--- config.mk ---
export PLATFORM = ihp-sg13g2
export DESIGN_NAME = sudoku_front_panel
export DESIGN_NICKNAME = d
export VERILOG_FILES = /design/src/rtl/sudoku_pkg.sv /design/src/rtl/sudoku_front_panel_key_debounce.sv /design/src/rtl/sudoku_front_panel.sv
export SDC_FILE = /design/constraint.sdc
export NUM_CORES = 1
export LEC_CHECK = 0
export ABC_AREA = 1
export BUFFER_PORTS_ARGS = -buffer_cell sg13g2_buf_2
export CAP_MARGIN = 20
export CORE_MARGIN = 20
export CORE_UTILIZATION = 27
export CTS_BUF_LIST = sg13g2_buf_8 sg13g2_buf_16
export DETAILED_ROUTE_END_ITERATION = 10
export PLACE_DENSITY = 0.5
export SYNTH_ARGS = -nofsm -noshare
export SYNTH_HDL_FRONTEND = slang
export SYNTH_SLANG_ARGS = --single-unit
--- constraint.sdc ---
create_clock -name clock -period 2.2 [get_ports clock]
set_input_delay 0.66 -clock clock [delete_from_list [all_inputs] [get_ports clock]]
set_output_delay 0.66 -clock clock [all_outputs]
set_load 0.005 [all_outputs]
--- src/rtl/sudoku_pkg.sv ---
// Shared types and seven-segment constants for the solver front panel.
// Segment order is {g,f,e,d,c,b,a}, active-low (0 lights a segment).
package sudoku_pkg;

    typedef logic [6:0] seg7_t;

    localparam seg7_t SEG_DASH  = 7'b0111111;
    localparam seg7_t SEG_BLANK = 7'b1111111;
    localparam seg7_t SEG_S     = 7'b0010010;
    localparam seg7_t SEG_F     = 7'b0001110;
    localparam seg7_t SEG_R     = 7'b0101111;
    localparam seg7_t SEG_C     = 7'b0100111;
    localparam seg7_t SEG_B     = 7'b0000011;

    // Hex digits 0..F
    localparam seg7_t SEG_HEX [16] = '{
        7'h40, 7'h79, 7'h24, 7'h30, 7'h19, 7'h12, 7'h02, 7'h78,
        7'h00, 7'h10, 7'h08, 7'h03, 7'h46, 7'h21, 7'h06, 7'h0E
    };

    typedef enum logic [1:0] {
        VIEW_ROW,
        VIEW_COL,
        VIEW_BLK
    } view_mode_e;

    typedef enum logic [1:0] {
        IDLE,
        RUNNING,
        DONE_OK,
        DONE_FAIL
    } panel_state_e;

endpackage

--- src/rtl/sudoku_front_panel_key_debounce.sv ---
// Per-key debouncer: 2-flop synchroniser, stability counter, press pulse.
// Ports: clock, reset (sync, active-high), key_n (raw, active-low),
//        pressed (accepted level), press_pulse (one cycle on accepted press).
module key_debounce #(
    parameter int unsigned DEBOUNCE_CYCLES = 1_000_000
) (
    input  logic clock,
    input  logic reset,
    input  logic key_n,
    output logic pressed,
    output logic press_pulse
);

    localparam int unsigned CNT_W = $clog2(DEBOUNCE_CYCLES + 1);

    logic             sync1_q, sync1_d;
    logic             sync2_q, sync2_d;
    logic             acc_n_q, acc_n_d;
    logic [CNT_W-1:0] cnt_q,   cnt_d;
    logic             pulse_q, pulse_d;

    // Accepted level flips one cycle after the count has reached the limit
    always_comb begin
        sync1_d = key_n;
        sync2_d = sync1_q;
        acc_n_d = acc_n_q;
        cnt_d   = cnt_q;
        pulse_d = 1'b0;
        if (sync2_q == acc_n_q) begin
            cnt_d = '0;
        end else if (cnt_q == CNT_W'(DEBOUNCE_CYCLES)) begin
            acc_n_d = ~acc_n_q;
            cnt_d   = '0;
            // Only the released->pressed flip is an event
            pulse_d = acc_n_q;
        end else begin
            cnt_d = cnt_q + 1'b1;
        end
    end

    // Reset treats the key as pressed so a held key cannot fire on release of reset
    always_ff @(posedge clock) begin
        if (reset) begin
            sync1_q <= 1'b0;
            sync2_q <= 1'b0;
            acc_n_q <= 1'b0;
            cnt_q   <= '0;
            pulse_q <= 1'b0;
        end else begin
            sync1_q <= sync1_d;
            sync2_q <= sync2_d;
            acc_n_q <= acc_n_d;
            cnt_q   <= cnt_d;
            pulse_q <= pulse_d;
        end
    end

    assign pressed     = ~acc_n_q;
    assign press_pulse = pulse_q;

endmodule

--- src/rtl/sudoku_front_panel.sv ---
// Operator front panel for the solver: debounced keys, start pulse, run status,
// cursor snapshot, mask view mode and seven-segment / LED drive.
// Ports: clock, reset (sync, active-high), key_n[2:0] ({mode,snapshot,start}),
//        done_success/done_failure, cursor_row/col, row/col/blk_mask in;
//        start, ledr, hex_status, hex_mode, hex_row, hex_col out (all registered).
module sudoku_front_panel
    import sudoku_pkg::*;
#(
    parameter int unsigned ORDER           = 3,
    parameter int unsigned DEBOUNCE_CYCLES = 1_000_000,
    parameter int unsigned BLINK_CYCLES    = 12_500_000
) (
    input  logic                              clock,
    input  logic                              reset,
    input  logic [2:0]                        key_n,
    input  logic                              done_success,
    input  logic                              done_failure,
    input  logic [$clog2(ORDER*ORDER)-1:0]    cursor_row,
    input  logic [$clog2(ORDER*ORDER)-1:0]    cursor_col,
    input  logic [ORDER*ORDER-1:0]            row_mask,
    input  logic [ORDER*ORDER-1:0]            col_mask,
    input  logic [ORDER*ORDER-1:0]            blk_mask,
    output logic                              start,
    output logic [ORDER*ORDER-1:0]            ledr,
    output logic [6:0]                        hex_status,
    output logic [6:0]                        hex_mode,
    output logic [6:0]                        hex_row,
    output logic [6:0]                        hex_col
);

    localparam int unsigned LENGTH  = ORDER * ORDER;
    localparam int unsigned POS_W   = $clog2(LENGTH);
    localparam int unsigned BLINK_W = $clog2(BLINK_CYCLES + 1);

    logic [2:0] key_press;
    logic [2:0] unused_key_held;

    // Key debouncers: [0]=start, [1]=snapshot, [2]=view mode
    for (genvar i = 0; i < 3; i++) begin : g_key
        key_debounce #(
            .DEBOUNCE_CYCLES(DEBOUNCE_CYCLES)
        ) u_debounce (
            .clock      (clock),
            .reset      (reset),
            .key_n      (key_n[i]),
            .pressed    (unused_key_held[i]),
            .press_pulse(key_press[i])
        );
    end

    panel_state_e       state_q,       state_d;
    logic               start_q,       start_d;
    logic [BLINK_W-1:0] blink_cnt_q,   blink_cnt_d;
    logic               blink_phase_q, blink_phase_d;
    seg7_t              hex_status_q,  hex_status_d;
    logic [POS_W-1:0]   snap_row_q,    snap_row_d;
    logic [POS_W-1:0]   snap_col_q,    snap_col_d;
    seg7_t              hex_row_q,     hex_row_d;
    seg7_t              hex_col_q,     hex_col_d;
    view_mode_e         mode_q,        mode_d;
    seg7_t              hex_mode_q,    hex_mode_d;
    logic [LENGTH-1:0]  ledr_q,        ledr_d;

    // Run FSM, blink timer, snapshot, view mode and display encoding
    always_comb begin
        state_d       = state_q;
        start_d       = 1'b0;
        blink_cnt_d   = blink_cnt_q;
        blink_phase_d = blink_phase_q;
        snap_row_d    = snap_row_q;
        snap_col_d    = snap_col_q;
        mode_d        = mode_q;
        hex_status_d  = SEG_DASH;
        ledr_d        = row_mask;
        hex_mode_d    = SEG_R;

        case (state_q)
            RUNNING: begin
                // Success wins when both done inputs rise together
                if (done_success) begin
                    state_d = DONE_OK;
                end else if (done_failure) begin
                    state_d = DONE_FAIL;
                end
                if (blink_cnt_q == BLINK_W'(BLINK_CYCLES - 1)) begin
                    blink_cnt_d   = '0;
                    blink_phase_d = ~blink_phase_q;
                end else begin
                    blink_cnt_d = blink_cnt_q + 1'b1;
                end
            end
            default: begin
                if (key_press[0]) begin
                    start_d       = 1'b1;
                    state_d       = RUNNING;
                    blink_cnt_d   = '0;
                    blink_phase_d = 1'b0;
                end
            end
        endcase

        case (state_d)
            RUNNING:   hex_status_d = blink_phase_d ? SEG_BLANK : SEG_DASH;
            DONE_OK:   hex_status_d = SEG_S;
            DONE_FAIL: hex_status_d = SEG_F;
            default:   hex_status_d = SEG_DASH;
        endcase

        if (key_press[1]) begin
            snap_row_d = cursor_row;
            snap_col_d = cursor_col;
        end
        hex_row_d = SEG_HEX[4'(snap_row_d)];
        hex_col_d = SEG_HEX[4'(snap_col_d)];

        if (key_press[2]) begin
            case (mode_q)
                VIEW_ROW: mode_d = VIEW_COL;
                VIEW_COL: mode_d = VIEW_BLK;
                default:  mode_d = VIEW_ROW;
            endcase
        end

        case (mode_d)
            VIEW_COL: hex_mode_d = SEG_C;
            VIEW_BLK: hex_mode_d = SEG_B;
            default:  hex_mode_d = SEG_R;
        endcase

        // LEDs follow the current mode register, so a mode change lags one cycle
        case (mode_q)
            VIEW_COL: ledr_d = col_mask;
            VIEW_BLK: ledr_d = blk_mask;
            default:  ledr_d = row_mask;
        endcase
    end

    always_ff @(posedge clock) begin
        if (reset) begin
            state_q       <= IDLE;
            start_q       <= 1'b0;
            blink_cnt_q   <= '0;
            blink_phase_q <= 1'b0;
            hex_status_q  <= SEG_DASH;
            snap_row_q    <= '0;
            snap_col_q    <= '0;
            hex_row_q     <= SEG_HEX[0];
            hex_col_q     <= SEG_HEX[0];
            mode_q        <= VIEW_ROW;
            hex_mode_q    <= SEG_R;
            ledr_q        <= '0;
        end else begin
            state_q       <= state_d;
            start_q       <= start_d;
            blink_cnt_q   <= blink_cnt_d;
            blink_phase_q <= blink_phase_d;
            hex_status_q  <= hex_status_d;
            snap_row_q    <= snap_row_d;
            snap_col_q    <= snap_col_d;
            hex_row_q     <= hex_row_d;
            hex_col_q     <= hex_col_d;
            mode_q        <= mode_d;
            hex_mode_q    <= hex_mode_d;
            ledr_q        <= ledr_d;
        end
    end

    assign start      = start_q;
    assign ledr       = ledr_q;
    assign hex_status = hex_status_q;
    assign hex_mode   = hex_mode_q;
    assign hex_row    = hex_row_q;
    assign hex_col    = hex_col_q;

endmodule
--- ihp-sg13g2_excerpts/config.mk ---
# Some lines of ihp-sg13g2/config.mk
# The design's config.mk overrides what is set with ?=.
export DONT_USE_CELLS += \
sg13g2_lgcp_1 \
sg13g2_sighold \
sg13g2_slgcp_1 \
sg13g2_dfrbp_2
export IO_PLACER_V ?= Metal2
export IO_PLACER_H ?= Metal3
export MIN_ROUTING_LAYER    ?= Metal2
export MAX_ROUTING_LAYER    ?= Metal5
--- ihp-sg13g2_excerpts/tech.lef ---
# Some lines of ihp-sg13g2/lef/sg13g2_tech.lef
LAYER Metal1
  TYPE ROUTING ;
  DIRECTION HORIZONTAL ;
  PITCH 0.42 ;
  WIDTH 0.16 ;
END Metal1
LAYER Metal2
  TYPE ROUTING ;
  DIRECTION VERTICAL ;
  PITCH 0.48 ;
  WIDTH 0.20 ;
END Metal2
LAYER Metal3
  TYPE ROUTING ;
  DIRECTION HORIZONTAL ;
  PITCH 0.42 ;
  WIDTH 0.20 ;
END Metal3
LAYER Metal4
  TYPE ROUTING ;
  DIRECTION VERTICAL ;
  PITCH 0.48 ;
  WIDTH 0.20 ;
END Metal4
LAYER Metal5
  TYPE ROUTING ;
  DIRECTION HORIZONTAL ;
  PITCH 0.42 ;
  WIDTH 0.20 ;
END Metal5
# Some lines of ihp-sg13g2/lef/sg13g2_stdcell.lef
SITE CoreSite
  CLASS CORE ;
  SIZE 0.48 BY 3.78 ;
END CoreSite
--- ihp-sg13g2_excerpts/setRC.tcl ---
# Some lines of ihp-sg13g2/setRC.tcl
# kohm/um and pF/um, for estimates until the routed wires are extracted.
set_layer_rc -layer Metal2 -resistance 2.53519E-03 -capacitance 1.69121E-04
set_layer_rc -layer Metal3 -resistance 1.54329E-03 -capacitance 1.82832E-04
set_layer_rc -layer Metal4 -resistance 6.31424E-04 -capacitance 1.66454E-04
set_layer_rc -layer Metal5 -resistance 6.84051E-04 -capacitance 8.57431E-05
set_wire_rc -signal -resistance 2.07259E-03 -capacitance 1.73072E-04
set_wire_rc -clock -resistance 2.48603E-03 -capacitance 1.44812E-04
--- ihp-sg13g2_excerpts/cells.lib ---
/* An excerpt, not the whole library; the values are those that the flow read. Cells: for some kinds
   of gate, the type with the most total area after synthesis of the first run. Some cells of the
   worst setup path after synthesis of the first run are included. Some of that path's arcs have
   their delay table, with only the index points near the path's slews and loads. Other cells,
   attributes and tables are omitted. */
/* ihp-sg13g2/lib/sg13g2_stdcell_typ_1p20V_25C.lib */
library (sg13g2_stdcell_typ_1p20V_25C) {
  delay_model : table_lookup;
  capacitive_load_unit (1,pf);
  leakage_power_unit : "1pW";
  time_unit : "1ns";
  voltage_unit : "1V";
  input_threshold_pct_fall : 50;
  input_threshold_pct_rise : 50;
  nom_temperature : 25;
  nom_voltage : 1.2;
  output_threshold_pct_fall : 50;
  output_threshold_pct_rise : 50;
  slew_lower_threshold_pct_fall : 20;
  slew_lower_threshold_pct_rise : 20;
  slew_upper_threshold_pct_fall : 80;
  slew_upper_threshold_pct_rise : 80;
  operating_conditions (sg13g2_stdcell_typ_1p20V_25C) {
    process : 1;
    temperature : 25;
    voltage : 1.2;
  }
  lu_table_template (TIMING_DELAY_7x7ds1) {
    variable_1 : input_net_transition;
    variable_2 : total_output_net_capacitance;
  }
  cell (sg13g2_a21oi_1) {
    area : 9.072;
    cell_leakage_power : 114.477;
    pin (Y) {
      direction : "output";
      function : "!((A1*A2)+B1)";
    }
    pin (A1) {
      direction : "input";
      capacitance : 0.00301392;
    }
    pin (A2) {
      direction : "input";
      capacitance : 0.00304949;
    }
    pin (B1) {
      direction : "input";
      capacitance : 0.00287829;
    }
  }
  cell (sg13g2_buf_4) {
    area : 14.5152;
    pin (X) {
      direction : "output";
      function : "A";
      timing () {
        related_pin : "A";
        timing_sense : positive_unate;
        timing_type : combinational;
        cell_fall (TIMING_DELAY_7x7ds1) {
          index_1 ("0.0186, 0.0966");
          index_2 ("0.001, 0.0936");
          values ( \
            "0.0624446, 0.126646", \
            "0.0998451, 0.165055" \
          );
        }
      }
    }
    pin (A) {
      direction : "input";
      capacitance : 0.00370215;
    }
  }
  cell (sg13g2_dfrbpq_1) {
    area : 48.9888;
    cell_leakage_power : 510.516;
    pin (Q) {
      direction : "output";
      function : "IQ";
      timing () {
        related_pin : "CLK";
        timing_sense : non_unate;
        timing_type : rising_edge;
        cell_rise (TIMING_DELAY_7x7ds1) {
          index_1 ("0.0186, 0.0966");
          index_2 ("0.001, 0.0234");
          values ( \
            "0.156312, 0.221556", \
            "0.193883, 0.259702" \
          );
        }
      }
    }
    pin (CLK) {
      direction : "input";
      capacitance : 0.00276968;
    }
    pin (D) {
      direction : "input";
      capacitance : 0.00141962;
    }
    pin (RESET_B) {
      direction : "input";
      capacitance : 0.00508666;
    }
    ff (IQ,IQN) {
      clear : "RESET_B'";
      clocked_on : "CLK";
      next_state : "D";
    }
  }
  cell (sg13g2_inv_1) {
    area : 5.4432;
    cell_leakage_power : 63.0032;
    pin (Y) {
      direction : "output";
      function : "!(A)";
    }
    pin (A) {
      direction : "input";
      capacitance : 0.00286745;
    }
  }
  cell (sg13g2_nand2_1) {
    area : 7.2576;
    cell_leakage_power : 81.2456;
    pin (Y) {
      direction : "output";
      function : "!(A*B)";
    }
    pin (A) {
      direction : "input";
      capacitance : 0.00288593;
    }
    pin (B) {
      direction : "input";
      capacitance : 0.00297812;
    }
  }
  cell (sg13g2_nand3_1) {
    area : 9.072;
    pin (Y) {
      direction : "output";
      function : "!(A*B*C)";
      timing () {
        related_pin : "A";
        timing_sense : negative_unate;
        timing_type : combinational;
        cell_fall (TIMING_DELAY_7x7ds1) {
          index_1 ("0.0186, 0.0966, 0.174");
          index_2 ("0.001, 0.0234");
          values ( \
            "0.0439296, 0.180243", \
            "0.0694206, 0.217081", \
            "0.0856332, 0.252329" \
          );
        }
      }
    }
    pin (A) {
      direction : "input";
      capacitance : 0.00287977;
    }
    pin (B) {
      direction : "input";
      capacitance : 0.00300949;
    }
    pin (C) {
      direction : "input";
      capacitance : 0.00297917;
    }
  }
  cell (sg13g2_nor2_1) {
    area : 7.2576;
    cell_leakage_power : 82.9235;
    pin (Y) {
      direction : "output";
      function : "!(A+B)";
    }
    pin (A) {
      direction : "input";
      capacitance : 0.00304068;
    }
    pin (B) {
      direction : "input";
      capacitance : 0.00291906;
    }
  }
  cell (sg13g2_nor3_2) {
    area : 16.3296;
    pin (Y) {
      direction : "output";
      function : "!(A+B+C)";
      timing () {
        related_pin : "C";
        timing_sense : negative_unate;
        timing_type : combinational;
        cell_rise (TIMING_DELAY_7x7ds1) {
          index_1 ("0.0186, 0.0966, 0.174");
          index_2 ("0.001, 0.0468, 0.078");
          values ( \
            "0.0462979, 0.253526, 0.390759", \
            "0.0695274, 0.282839, 0.420789", \
            "0.0837911, 0.313448, 0.451341" \
          );
        }
      }
    }
    pin (A) {
      direction : "input";
      capacitance : 0.00575969;
    }
    pin (B) {
      direction : "input";
      capacitance : 0.0057518;
    }
    pin (C) {
      direction : "input";
      capacitance : 0.00557185;
    }
  }
}
Word level (Yosys, flattened, before mapping). Memories as Yosys holds them, arrays and structs flattened. A register that Yosys moved wholly into a read port is not among the register bits. Index checks and enable logic that the tools add are counted.

Input port bits: 42. ROM bits: 224. Logic and storage cells: 89. Memories: 2. Flip-flop bits (word level): 133.

Eq/ne operators: 15. Multiplexer cells: 19. Reduce and logical (&&, ||, !) cells: 12. Add/sub/neg operators: 4. Bitwise logic cells: 12.

Memories: (no name shown) (words 16, bits a word 7, rd ports 1, clocked after memory_dff 1, write ports 0, RTL line sudoku_front_panel.sv:114) `hex_col_d = SEG_HEX[4'(snap_col_d)];`; (no name shown) (words 16, bits a word 7, rd ports 1, clocked after memory_dff 1, write ports 0, RTL line sudoku_front_panel.sv:113) `hex_row_d = SEG_HEX[4'(snap_row_d)];`.

Operators by type and width (count): 24-bit 2-to-1 mux (3); 20-bit by 1-bit adder with 20-bit output, second input constant (3); 20-bit == test, second input constant (3); 24-bit by 1-bit adder with 24-bit output, second input constant (1); 24-bit == test, second input constant (1); 7-bit one-hot mux with 3 select lines (1); 9-bit one-hot mux with 2 select lines (1); 3-bit OR reduction (6); 6-bit one-hot mux with 2 select lines (1); 2-bit 2-to-1 mux (5); 1-bit inverter (10); 4-bit inverter with 5-bit output (2); 2-bit by 1-bit == test with 1-bit output, second input constant (4); 2-bit == test, second input constant (4); 4-bit 2-to-1 mux (2); 7-bit 2-to-1 mux (1); 2-bit AND reduction (3); 1-bit 2-to-1 mux (4); 2-bit one-hot mux with 2 select lines (1); 1-bit == test (3); 2-bit logical NOT (1); 2-bit nonzero test (1); 2-bit OR reduction (1).

Longest topological paths before layout. Gate-level depths: netlist of the first run.

Depth after elaboration: 5. Mapped depth: 16. Mapped depth without buffers: 16.

Hierarchy. Synthesis of the first run repeated with hierarchy kept, for this count alone.

Cells, all modules: 753. Area, all modules: 11985.3 µm².

Modules (own cells, without submodules): sudoku_front_panel (area an instance 6003.2 µm², seq. area each 3282.2 µm², times used 1, cells an instance 393); key_debounce (area an instance 1994.0 µm², seq. area each 1175.7 µm², times used 3, cells an instance 120).

Worst setup path before layout of the first run. OpenSTA, ideal clock, no wires.

Kind: register to register. From: reg blink_cnt_q[0]. To: reg blink_cnt_q[23]. Cell stages (with the launch flop): 15. Clock period less this slack: 1.559 ns. Setup time: 0.126 ns. Path slack: 0.641 ns. Arrival: 1.433 ns. Cells stage by stage: dfrbpq_1 > nand2_2 > nor3_2 > nand4_1 > buf_4 > nor3_2 > nand3_1 > nor3_2 > nand3_1 > nor2_2 > nand3_1 > nand2_1 > nand2_1 > nand2_1 > a21oi_2.

Longest elaborated chain between the ends: 3. Elaborated cells on any way between the ends: 4. Classes of those cells: add/sub (1); eq/ne (1); mux (2).

Ends and longest elaborated chain: start: declaration (RTL line sudoku_front_panel.sv:53) `logic [BLINK_W-1:0] blink_cnt_q, blink_cnt_d;`; start signal: assignment (RTL line sudoku_front_panel.sv:155) `blink_cnt_q <= blink_cnt_d;`; 24-bit by 1-bit adder with 24-bit output or 24-bit == test (tied branches) (RTL line sudoku_front_panel.sv:89, sudoku_front_panel.sv:85); 24-bit 2-to-1 mux (*) (RTL line sudoku_front_panel.sv:85) `if (blink_cnt_q == BLINK_W'(BLINK_CYCLES - 1)) begin`; 24-bit 2-to-1 mux (*) (RTL line sudoku_front_panel.sv:77) `case (state_q)`.

Every way passes the cells marked *; elsewhere a longest branch is shown, timed or not. A chain may end at the register's enable or synchronous reset.

Final worst setup path of the first run. Same ends and word-level chain as after synthesis.

Cells and area after synthesis of the first run, for the excerpt's cell types.
Instances and area: dfrbpq_1 (count 139, total area 6809.4 µm²); nor2_1 (count 138, total area 1001.5 µm²); inv_1 (count 112, total area 609.6 µm²); nand2_1 (count 53, total area 384.7 µm²); a21oi_1 (count 33, total area 299.4 µm²); nand3_1 (count 27, total area 244.9 µm²); nor3_2 (count 10, total area 163.3 µm²); buf_4 (count 1, total area 14.5 µm²); types not in the excerpt (23) (count 256, total area 2546.8 µm²); all cells (count 769, total area 12074.2 µm²).

Worst setup path after synthesis of the first run, arc by arc. OpenSTA, ideal clock, no wires.

Kind: register to register. Clock arrival at the launching flip-flop: 0.0000 ns.

Arc by arc: dfrbpq_1 (timing arc CLK to Q, edge in and out rise to rise, input slew 0.0000 ns, fanout 4, load capacitance 0.0180 pF, cell delay 0.1966 ns, output arrival 0.1966 ns); nand2_2 (timing arc A to Y, edge in and out rise to fall, input slew 0.0822 ns, fanout 3, load capacitance 0.0112 pF, cell delay 0.0710 ns, output arrival 0.2676 ns); nor3_2 (timing arc C to Y, edge in and out fall to rise, input slew 0.0558 ns, fanout 2, load capacitance 0.0058 pF, cell delay 0.0795 ns, output arrival 0.3471 ns); nand4_1 (timing arc A to Y, edge in and out rise to fall, input slew 0.0782 ns, fanout 1, load capacitance 0.0036 pF, cell delay 0.0981 ns, output arrival 0.4452 ns); buf_4 (timing arc A to X, edge in and out fall to fall, input slew 0.0854 ns, fanout 5, load capacitance 0.0172 pF, cell delay 0.1059 ns, output arrival 0.5510 ns); nor3_2 (timing arc C to Y, edge in and out fall to rise, input slew 0.0303 ns, fanout 2, load capacitance 0.0058 pF, cell delay 0.0718 ns, output arrival 0.6228 ns); nand3_1 (timing arc A to Y, edge in and out rise to fall, input slew 0.0751 ns, fanout 4, load capacitance 0.0139 pF, cell delay 0.1459 ns, output arrival 0.7687 ns); nor3_2 (timing arc C to Y, edge in and out fall to rise, input slew 0.1417 ns, fanout 3, load capacitance 0.0088 pF, cell delay 0.1156 ns, output arrival 0.8843 ns); nand3_1 (timing arc A to Y, edge in and out rise to fall, input slew 0.1080 ns, fanout 4, load capacitance 0.0169 pF, cell delay 0.1783 ns, output arrival 1.0626 ns); nor2_2 (timing arc B to Y, edge in and out fall to rise, input slew 0.1672 ns, fanout 3, load capacitance 0.0094 pF, cell delay 0.0981 ns, output arrival 1.1607 ns); nand3_1 (timing arc A to Y, edge in and out rise to fall, input slew 0.0813 ns, fanout 2, load capacitance 0.0057 pF, cell delay 0.0950 ns, output arrival 1.2557 ns); nand2_1 (timing arc A to Y, edge in and out fall to rise, input slew 0.0808 ns, fanout 1, load capacitance 0.0029 pF, cell delay 0.0464 ns, output arrival 1.3022 ns); nand2_1 (timing arc A to Y, edge in and out rise to fall, input slew 0.0353 ns, fanout 1, load capacitance 0.0028 pF, cell delay 0.0431 ns, output arrival 1.3453 ns); nand2_1 (timing arc A to Y, edge in and out fall to rise, input slew 0.0321 ns, fanout 1, load capacitance 0.0058 pF, cell delay 0.0408 ns, output arrival 1.3860 ns); a21oi_2 (timing arc A1 to Y, edge in and out rise to fall, input slew 0.0460 ns, fanout 1, load capacitance 0.0014 pF, cell delay 0.0468 ns, output arrival 1.4328 ns).

Arrival: 1.4328 ns. Data required time: 2.0739 ns. Path slack: 0.6411 ns.

==> flow_metrics.py, run 1 <==
metrics = {
    "setup_path": {
        "crit_required_ns": 2.44,
        "crit_buf_inv": 0,
        "cp_top_family": "simple AND/OR/NAND/NOR gates",
        "crit_chain": "nand2_2, nor3_2, nand4_1, nor3_2, nand3_1, nor3_2, nand3_1, nor2_2, nand3_1, nand2_1, nand2_1, nand2_1, a21oi_2",
        "cp-end-kind": "register",
        "arrival_ns": 2.12,
        "critical_path_class": "reg -> reg",
        "crit_path_top_delay_cell": "nand4_1",
        "regToRegSetupSlack_ns": 0.31,
        "worstPathMaxFanout": 5,
        "setup.worst_path.start_class": "register",
        "critPathMaxStageDelay_ns": 0.26,
    },
    "global_routing": {
        "grt_pass1_wl_mm": 31.21,
        "grt_overflow": 0,
        "grt_pass1_vias": 5457,
        "grt.total_usage_pct": 4.168,
        "antenna_found_initial": 0,
        "grt_max_degree": 17,
    },
    "routing": {
        "drtPass1Iterations": 4,
        "metal2_length_mm": 10.23,
        "ant_nets": 0,
        "wl_per_cell_um": 18.41,
        "drc": 0,
        "vias": 5216,
        "metal4_wirelength_um": 104,
        "drt-total-wl_mm": 19.19,
        "drt_iter0_drc": 182,
        "dr_wl_metal3_mm": 8.850,
        "via_per_inst": 5.006,
    },
    "synth": {
        "avgSynthCellArea_um2": 15.70,
        "synth_top_area_share_pct": 56.40,
        "netlist_top_cells_area": "dfrbpq_1 (56%), nor2_1 (8.3%), nor3_1 (5.5%)",
        "syn_area_mm2": 0.01207,
        "synth_seq_cells": 139,
        "ys_top_cells_by_count": "dfrbpq_1 (139), nor2_1 (138), inv_1 (112)",
        "synth_cells": 769,
        "yosys_warnings": 1,
        "synthDistinctLibCells": 31,
        "synth_area_leader_cell": "dfrbpq_1",
        "yosysSeqAreaShare_pct": 56.40,
        "yosysMostFrequentCell": "dfrbpq_1",
        "synth_ff_type": "dfrbpq_1",
    },
    "final_layout": {
        "final_util_pct": 34.88,
        "area_growth_pct": 26.82,
        "drive_above_1_share_pct": 16.31,
        "antenna_cells": 0,
        "finalNetCount": 1075,
    },
    "cts": {
        "numCtsBuffers": 49,
        "clk_latency_ns": 0.37,
        "cts_hold_buf": 0,
        "cts_tree": "done",
        "clk_pin_slew_ns": 0.03,
        "clockBufferDepth": 3,
        "cts.sinks": 139,
        "cts_resized": 0,
        "cts_setup_buffers": 0,
        "htree_levels": 5,
        "clockRootBuffer": "buf_8",
    },
    "sta": {
        "max_freq_ghz": 0.5303,
        "rsz0062_at_grt": "no",
        "fin_crit_ns": 1.886,
        "setup_violations": 0,
        "tns_ns": 0,
        "hold_viol_final": 0,
        "max_slew.worst_pin.slew_ns": 0.3182,
        "fin_crit_sh_pct": 85.71,
        "slew_viol_final": 0,
        "clock_skew_ns": 0.01188,
        "drv_fanout": 1,
        "slew-limit-headroom_pct": 87.31,
    },
    "floorplan": {
        "start_util_pct": 27.50,
        "die_area_mm2": 0.06324,
        "die-height_um": 251.5,
        "core_mm2": 0.04391,
        "die-width_um": 251.5,
        "fp-row-count": 55,
        "ios": 80,
        "nWellTaps": 0,
    },
    "power_and_ir_drop": {
        "comb_power_share_pct": 1.5,
        "power.internal_mw": 5.624,
        "seq_power_share_pct": 51.8,
        "finalPower_mw": 6.606,
        "power_density_mw_per_mm2": 431.4,
        "ir_drop_v": 0.006506,
        "leakagePower_nw": 1848,
        "p_sw_share_pct": 14.84,
        "clkPwrFrac_pct": 46.7,
        "switchingPower_uw": 980.6,
    },
    "worst_hold_path": {
        "hold_path_class": "reg -> reg",
    },
    "status": {
        "violations": "fanout limit",
        "outcome": "finished, violations left",
    },
    "place": {
        "hpwl_mm": 14.53,
        "portBuffers": 74,
        "gp_congestion": 0.4570,
    },
    "run": {
        "max-cap-violations": 0,
    },
}
==> state kept, by name, summed over array words and instances (netlist names), 4 cells and up <==
register and cells:
hex_row 7, hex_col 7, snap_col_q 4, g_key.u_debounce.cnt_q 60, hex_status 4, ledr 9, blink_cnt_q 24, snap_row_q 4
==> per-layer routing <==
layer   global-route usage, %  share of wire [%]  up-vias
Metal5                      0                  0        -
Metal4                      0               0.54        0
Metal3                  7.112                 46       38
Metal2                  9.818                 53     2185
Metal1                      -                  -     2993
==> cells by family (layout without fill, tap and decap cells) <==
family	Yosys count	in the layout	synth area share (%)
AND/OR/NAND/NOR	391	391	28.51
buffers and inverters	144	275	7.033
flip-flops	139	139	56.40
AO/OA/AOI/OAI	86	86	7.102
XOR/XNOR	7	7	0.8415
other	2	144	0.1202
==> cells in the final DEF, fill, tap and decap left out, types with 3 or more instances in the layout <==
master / instances
a21oi_1: 33
a221oi_1: 7
a22oi_1: 17
buf_1: 28
buf_16: 16
buf_2: 75
buf_8: 33
dfrbpq_1: 139
inv_1: 123
nand2_1: 53
nand2_2: 21
nand2b_1: 19
nand3_1: 27
nand3b_1: 3
nand4_1: 7
nor2_1: 138
nor2_2: 4
nor2b_1: 10
nor2b_2: 6
nor3_1: 73
nor3_2: 10
nor4_1: 11
nor4_2: 4
o21ai_1: 27
tiehi: 142
xnor2_1: 3
xor2_1: 4
==> cell type report <==
cell class                      count  area, um^2
Timing Repair Buffer              103       883.6
Inverter                          112       609.6
Fill cell                        2888       28590
Tie cell                          144        1045
Clock inverter                     11       59.88
Multi-Input combinational cell    484        4402
Sequential cell                   139        6809
Clock buffer                       49        1504
==> power groups by stage <==
stage	sequential (mW)	clock [mW]	combinational, mW
final	3.42	3.09	0.0966
after global routing	3.42	3.28	0.112
after CTS	3.42	3.16	0.0954
after detailed placement	3.45	0	0.0952
after global placement	3.45	0	0.0947
after floorplan	3.45	0	0.0525
==> stage by stage <==
step	instances	instance area, um^2	setup slack (ns)	hold slack, ns
finish	1042	15310	0.3143	0.2715
global route	1042	15310	0.08013	0.2867
CTS	1042	15310	0.2837	0.2688
detailed placement	982	13750	0.3156	0.2750
global placement	982	13750	0.3754	0.2731
floorplan	911	13110	0.6411	0.2464
==> path summary, 6_finish.rpt <==
kind,start,endpoint,cells after the start
min,g_key[1].u_debounce.sync1_q$_SDFF_PP0_,g_key[1].u_debounce.sync2_q$_SDFF_PP0_,1
max,blink_cnt_q[0]$_SDFFE_PP0P_,blink_cnt_q[23]$_SDFFE_PP0P_,13
max reg2reg,blink_cnt_q[0]$_SDFFE_PP0P_,blink_cnt_q[23]$_SDFFE_PP0P_,13
min reg2reg,g_key[1].u_debounce.sync1_q$_SDFF_PP0_,g_key[1].u_debounce.sync2_q$_SDFF_PP0_,1
Power figures use the tool's default switching activity.
==> inputs of run 2 (changes only) <==
CORE_UTILIZATION = 43   (was 27)
PLACE_DENSITY = 0.7   (was 0.5)
==> flow_metrics.py, run 2 (same netlist as run 1, synthesis figures left out) <==
metrics = {
    "floorplan": {
        "fp-row-count": 43,
        "ios": 80,
        "die-width_um": 207.6,
        "die_area_mm2": 0.04309,
        "nWellTaps": 0,
        "die-height_um": 207.6,
        "core_mm2": 0.02715,
        "start_util_pct": 44.47,
    },
    "final_layout": {
        "drive_above_1_share_pct": 16.23,
        "finalNetCount": 1074,
        "layout_commonest_cell": "tiehi",
        "regMostFlops": "g_key.u_debounce.cnt_q",
        "most-common-layout-cells": "tiehi (142), dfrbpq_1 (139), nor2_1 (138)",
        "area_growth_pct": 26.75,
        "largest_register_ffs": 60,
        "antenna_cells": 0,
        "final_util_pct": 56.37,
        "n_fill_cell": 1468,
    },
    "cts": {
        "cts_hold_buf": 0,
        "cts_resized": 0,
        "cts_setup_buffers": 0,
        "htree_levels": 5,
        "clockBufferDepth": 3,
        "clk_latency_ns": 0.38,
        "cts_tree": "done",
        "numCtsBuffers": 49,
        "clockRootBuffer": "buf_8",
        "clk_pin_slew_ns": 0.02,
        "cts.sinks": 139,
    },
    "routing": {
        "ant_nets": 0,
        "wl_per_cell_um": 18.46,
        "vias": 5268,
        "drt_iter0_drc": 171,
        "drtPass1Iterations": 4,
        "drc": 0,
        "drt-total-wl_mm": 19.22,
        "via_per_inst": 5.061,
    },
    "sta": {
        "slew-limit-headroom_pct": 86.91,
        "max_slew.worst_pin.slew_ns": 0.3283,
        "max_freq_ghz": 0.5255,
        "setup_violations": 0,
        "tns_ns": 0,
        "hold_viol_final": 0,
        "slew_viol_final": 0,
        "setup_slack_ns": 0.2971,
        "fin_crit_ns": 1.903,
        "drv_fanout": 1,
        "fin_crit_sh_pct": 86.50,
        "rsz0062_at_grt": "no",
        "clock_skew_ns": 0.03567,
    },
    "place": {
        "place_ws_ns": 0.3080,
        "gp_congestion": 0.5007,
        "portBuffers": 74,
        "hpwl_mm": 14.66,
    },
    "worst_hold_path": {
        "hold_path_class": "reg -> reg",
    },
    "status": {
        "outcome": "finished, violations left",
        "violations": "fanout limit",
    },
    "setup_path": {
        "crit_path_top_delay_cell": "nand4_1",
        "critical_path_class": "reg -> reg",
        "arrival_ns": 2.16,
        "setup.worst_path.start_class": "register",
        "cp_top_family": "simple AND/OR/NAND/NOR gates",
        "crit_buf_inv": 0,
        "crit_chain": "nand2_2, nor3_2, nand4_1, nor3_2, nand3_1, nor3_2, nand3_1, nor2_2, nand3_1, nand2_1, nand2_1, nand2_1, a21oi_2",
        "cp-end-kind": "register",
        "crit_required_ns": 2.46,
        "critPathMaxStageDelay_ns": 0.27,
        "worstPathMaxFanout": 5,
    },
    "power_and_ir_drop": {
        "ir_drop_v": 0.006032,
        "leakagePower_nw": 822.9,
        "power_density_mw_per_mm2": 430.4,
        "finalPower_mw": 6.587,
    },
    "global_routing": {
        "grt.total_usage_pct": 6.111,
        "grt_max_degree": 17,
        "grt_pass1_vias": 5282,
        "antenna_found_initial": 0,
        "grt_overflow": 0,
        "grt_pass1_wl_mm": 31.16,
    },
    "run": {
        "max-cap-violations": 0,
    },
}
==> run 2: cell types whose count changed in the layout (fill, tap and decap cells not counted) <==
cell and change:
buf_2 -1
==> run 2: final timing paths <==
check	from	endpoint	slack, ns	cells past startpoint
setup / recovery	blink_cnt_q[0]$_SDFFE_PP0P_	blink_cnt_q[23]$_SDFFE_PP0P_	0.30	13
hold / removal	g_key[2].u_debounce.sync1_q$_SDFF_PP0_	g_key[2].u_debounce.sync2_q$_SDFF_PP0_	0.26	1
setup reg to reg	blink_cnt_q[0]$_SDFFE_PP0P_	blink_cnt_q[23]$_SDFFE_PP0P_	0.30	13
hold reg to reg	g_key[2].u_debounce.sync1_q$_SDFF_PP0_	g_key[2].u_debounce.sync2_q$_SDFF_PP0_	0.26	1
==> run 2: power by group <==
| part | switching [mW] | internal, mW | total [mW] |
|---|---|---|---|
| clock | 0.896 | 2.17 | 3.06 |
| combinational | 0.0627 | 0.0352 | 0.0980 |
| sequential | 0.00325 | 3.42 | 3.42 |
| total | 0.962 | 5.62 | 6.59 |
==> run 2: final cells by class <==
class	instances	area (um^2)	share of cell area [%]
Inverter	112	609.6	3.983
Clock inverter	11	59.88	0.3912
Multi-Input combinational cell	484	4402	28.76
Sequential cell	139	6809	44.49
Timing Repair Buffer	102	874.5	5.714
Tie cell	144	1045	6.829
Clock buffer	49	1504	9.828
==> run 2: through the flow <==
step / std cells / cell area (um^2) / hold WS, ns
3_5_place_dp: 981 / 13740 / 0.2507
2_1_floorplan: 911 / 13110 / 0.2464
5_1_grt: 1041 / 15300 / 0.2197
3_3_place_gp: 981 / 13740 / 0.2487
4_1_cts: 1041 / 15300 / 0.2575
6_report: 1041 / 15300 / 0.2553
==> run 2: per-layer routing <==
metal	global-route usage (%)	vias to the layer above	share of wire, %	wire length, um
Metal1	-	3006	-	-
Metal2	15.52	2220	56	10670
Metal3	9.565	42	44	8371
Metal4	0	0	0.93	178
Metal5	0	-	0	0
==> inputs of run 3 (changes only) <==
REMOVE_ABC_BUFFERS = 1   (was unset)
==> flow_metrics.py, run 3 (same netlist as run 1, synthesis figures left out) <==
metrics = {
    "setup_path": {
        "cp_top_family": "simple AND/OR/NAND/NOR gates",
        "regToRegSetupSlack_ns": 0.31,
        "critPathMaxStageDelay_ns": 0.25,
        "crit_chain": "nand2_2, nor3_2, nand4_1, nor3_2, nand3_1, nor3_2, nand3_1, nor2_2, nand3_1, nand2_1, nand2_1, nand2_1, a21oi_2",
        "cp-end-kind": "register",
        "crit_buf_inv": 0,
        "crit_required_ns": 2.44,
        "worstPathMaxFanout": 5,
        "arrival_ns": 2.13,
        "critical_path_class": "reg -> reg",
        "setup.worst_path.start_class": "register",
        "crit_path_top_delay_cell": "nand4_1",
    },
    "routing": {
        "via_per_inst": 5.077,
        "drt_iter0_drc": 143,
        "drt-total-wl_mm": 19.07,
        "vias": 5290,
        "drc": 0,
        "wl_per_cell_um": 18.30,
        "ant_nets": 0,
        "drtPass1Iterations": 4,
    },
    "final_layout": {
        "n_fill_cell": 1516,
        "drive_above_1_share_pct": 16.31,
        "largest_register_ffs": 60,
        "regArea_mm2": 0.006809,
        "multi_input_area_mm2": 0.004402,
        "layout_commonest_cell": "tiehi",
        "antenna_cells": 0,
        "area_growth_pct": 26.82,
        "finalNetCount": 1075,
        "regMostFlops": "g_key.u_debounce.cnt_q",
        "most-common-layout-cells": "tiehi (142), dfrbpq_1 (139), nor2_1 (138)",
    },
    "sta": {
        "hold_viol_final": 0,
        "fin_crit_sh_pct": 85.74,
        "setup_violations": 0,
        "clock_skew_ns": 0.007437,
        "drv_fanout": 1,
        "max_slew.worst_pin.slew_ns": 0.3489,
        "rsz0062_at_grt": "no",
        "slew-limit-headroom_pct": 86.09,
        "slew_viol_final": 0,
        "fin_crit_ns": 1.886,
        "whs_ns": 0.2588,
        "tns_ns": 0,
        "max_freq_ghz": 0.5301,
    },
    "power_and_ir_drop": {
        "power_density_mw_per_mm2": 429.5,
        "leakagePower_nw": 810.1,
        "ir_drop_v": 0.005134,
        "comb_power_share_pct": 1.5,
        "clkPwrFrac_pct": 46.4,
        "seq_power_share_pct": 52.1,
        "p_sw_share_pct": 14.50,
        "power.internal_mw": 5.623,
        "switchingPower_uw": 953.5,
    },
    "floorplan": {
        "core_mm2": 0.02715,
        "die-height_um": 207.6,
        "nWellTaps": 0,
        "die-width_um": 207.6,
        "ios": 80,
        "start_util_pct": 44.47,
        "die_area_mm2": 0.04309,
        "fp-row-count": 43,
    },
    "cts": {
        "cts.sinks": 139,
        "clk_latency_ns": 0.36,
        "clockBufferDepth": 3,
        "cts_setup_buffers": 0,
        "cts_hold_buf": 0,
        "cts_tree": "done",
        "numCtsBuffers": 49,
        "htree_levels": 5,
        "clk_pin_slew_ns": 0.02,
        "clockRootBuffer": "buf_8",
        "cts_resized": 0,
    },
    "run": {
        "max-cap-violations": 0,
    },
    "global_routing": {
        "antenna_found_initial": 0,
        "grt.total_usage_pct": 6.026,
        "grt_max_degree": 17,
        "grt_overflow": 0,
        "grt_pass1_wl_mm": 30.72,
        "grt_pass1_vias": 5372,
    },
    "status": {
        "outcome": "finished, violations left",
        "violations": "fanout limit",
    },
    "worst_hold_path": {
        "hold_path_class": "reg -> reg",
    },
    "place": {
        "hpwl_mm": 14.34,
        "gp_congestion": 0.4780,
        "portBuffers": 74,
    },
}
run 3: cell count changes in the layout (fill, tap and decap cells not counted), sizes merged:
cell,previous run,this run
buf,151,152
run 3: worst paths after layout:
check	to	start	cells after the start
max reg2reg	blink_cnt_q[23]$_SDFFE_PP0P_	blink_cnt_q[0]$_SDFFE_PP0P_	13
min	g_key[2].u_debounce.sync2_q$_SDFF_PP0_	g_key[2].u_debounce.sync1_q$_SDFF_PP0_	1
min reg2reg	g_key[2].u_debounce.sync2_q$_SDFF_PP0_	g_key[2].u_debounce.sync1_q$_SDFF_PP0_	1
max	blink_cnt_q[23]$_SDFFE_PP0P_	blink_cnt_q[0]$_SDFFE_PP0P_	13
run 3: cell type report:
cell class              instances  area share, %
flip-flops and latches        139          44.47
multi-input cells             484          28.74
clock buffers                  49          9.822
tie cells                     144          6.825
repair buffers                103          5.770
inverters                     112          3.981
clock inverters                11         0.3910
run 3: metal layers:
layer   up-vias  track usage (%)  wire length [um]
Metal1     3000                -                 -
Metal2     2232            14.57             10320
Metal3       56            10.01              8510
Metal4        2                0               228
Metal5        -                0                 4
run 3: worst reg2reg max path: cells and delay by family, from the launching register on:
family          cells  stage delay [ns]
compound gates      1             0.05
flops               1             0.22
simple gates       12             1.51
run 3: metrics by stage:
stage | area, um^2 | utilization (%) | std cells | setup WS, ns | total power [mW]
final | 15310 | 56.40 | 1042 | 0.3137 | 6.577
after detailed placement | 13750 | 50.64 | 982 | 0.3348 | 3.546
after floorplan | 12870 | - | 879 | 0.5836 | 3.493
after global routing | 15310 | 56.40 | 1042 | 0.1065 | 6.772
after CTS | 15310 | 56.40 | 1042 | 0.3412 | 6.624
after global placement | 13750 | 50.64 | 982 | 0.4177 | 3.544
run 3: power groups by stage:
stage          combinational (mW)  clock, mW  sequential (mW)
3_5_place_dp               0.0950          0             3.45
3_3_place_gp               0.0941          0             3.45
5_1_grt                     0.112       3.24             3.42
6_report                   0.0986       3.05             3.42
2_1_floorplan              0.0423          0             3.45
4_1_cts                    0.0954       3.11             3.42
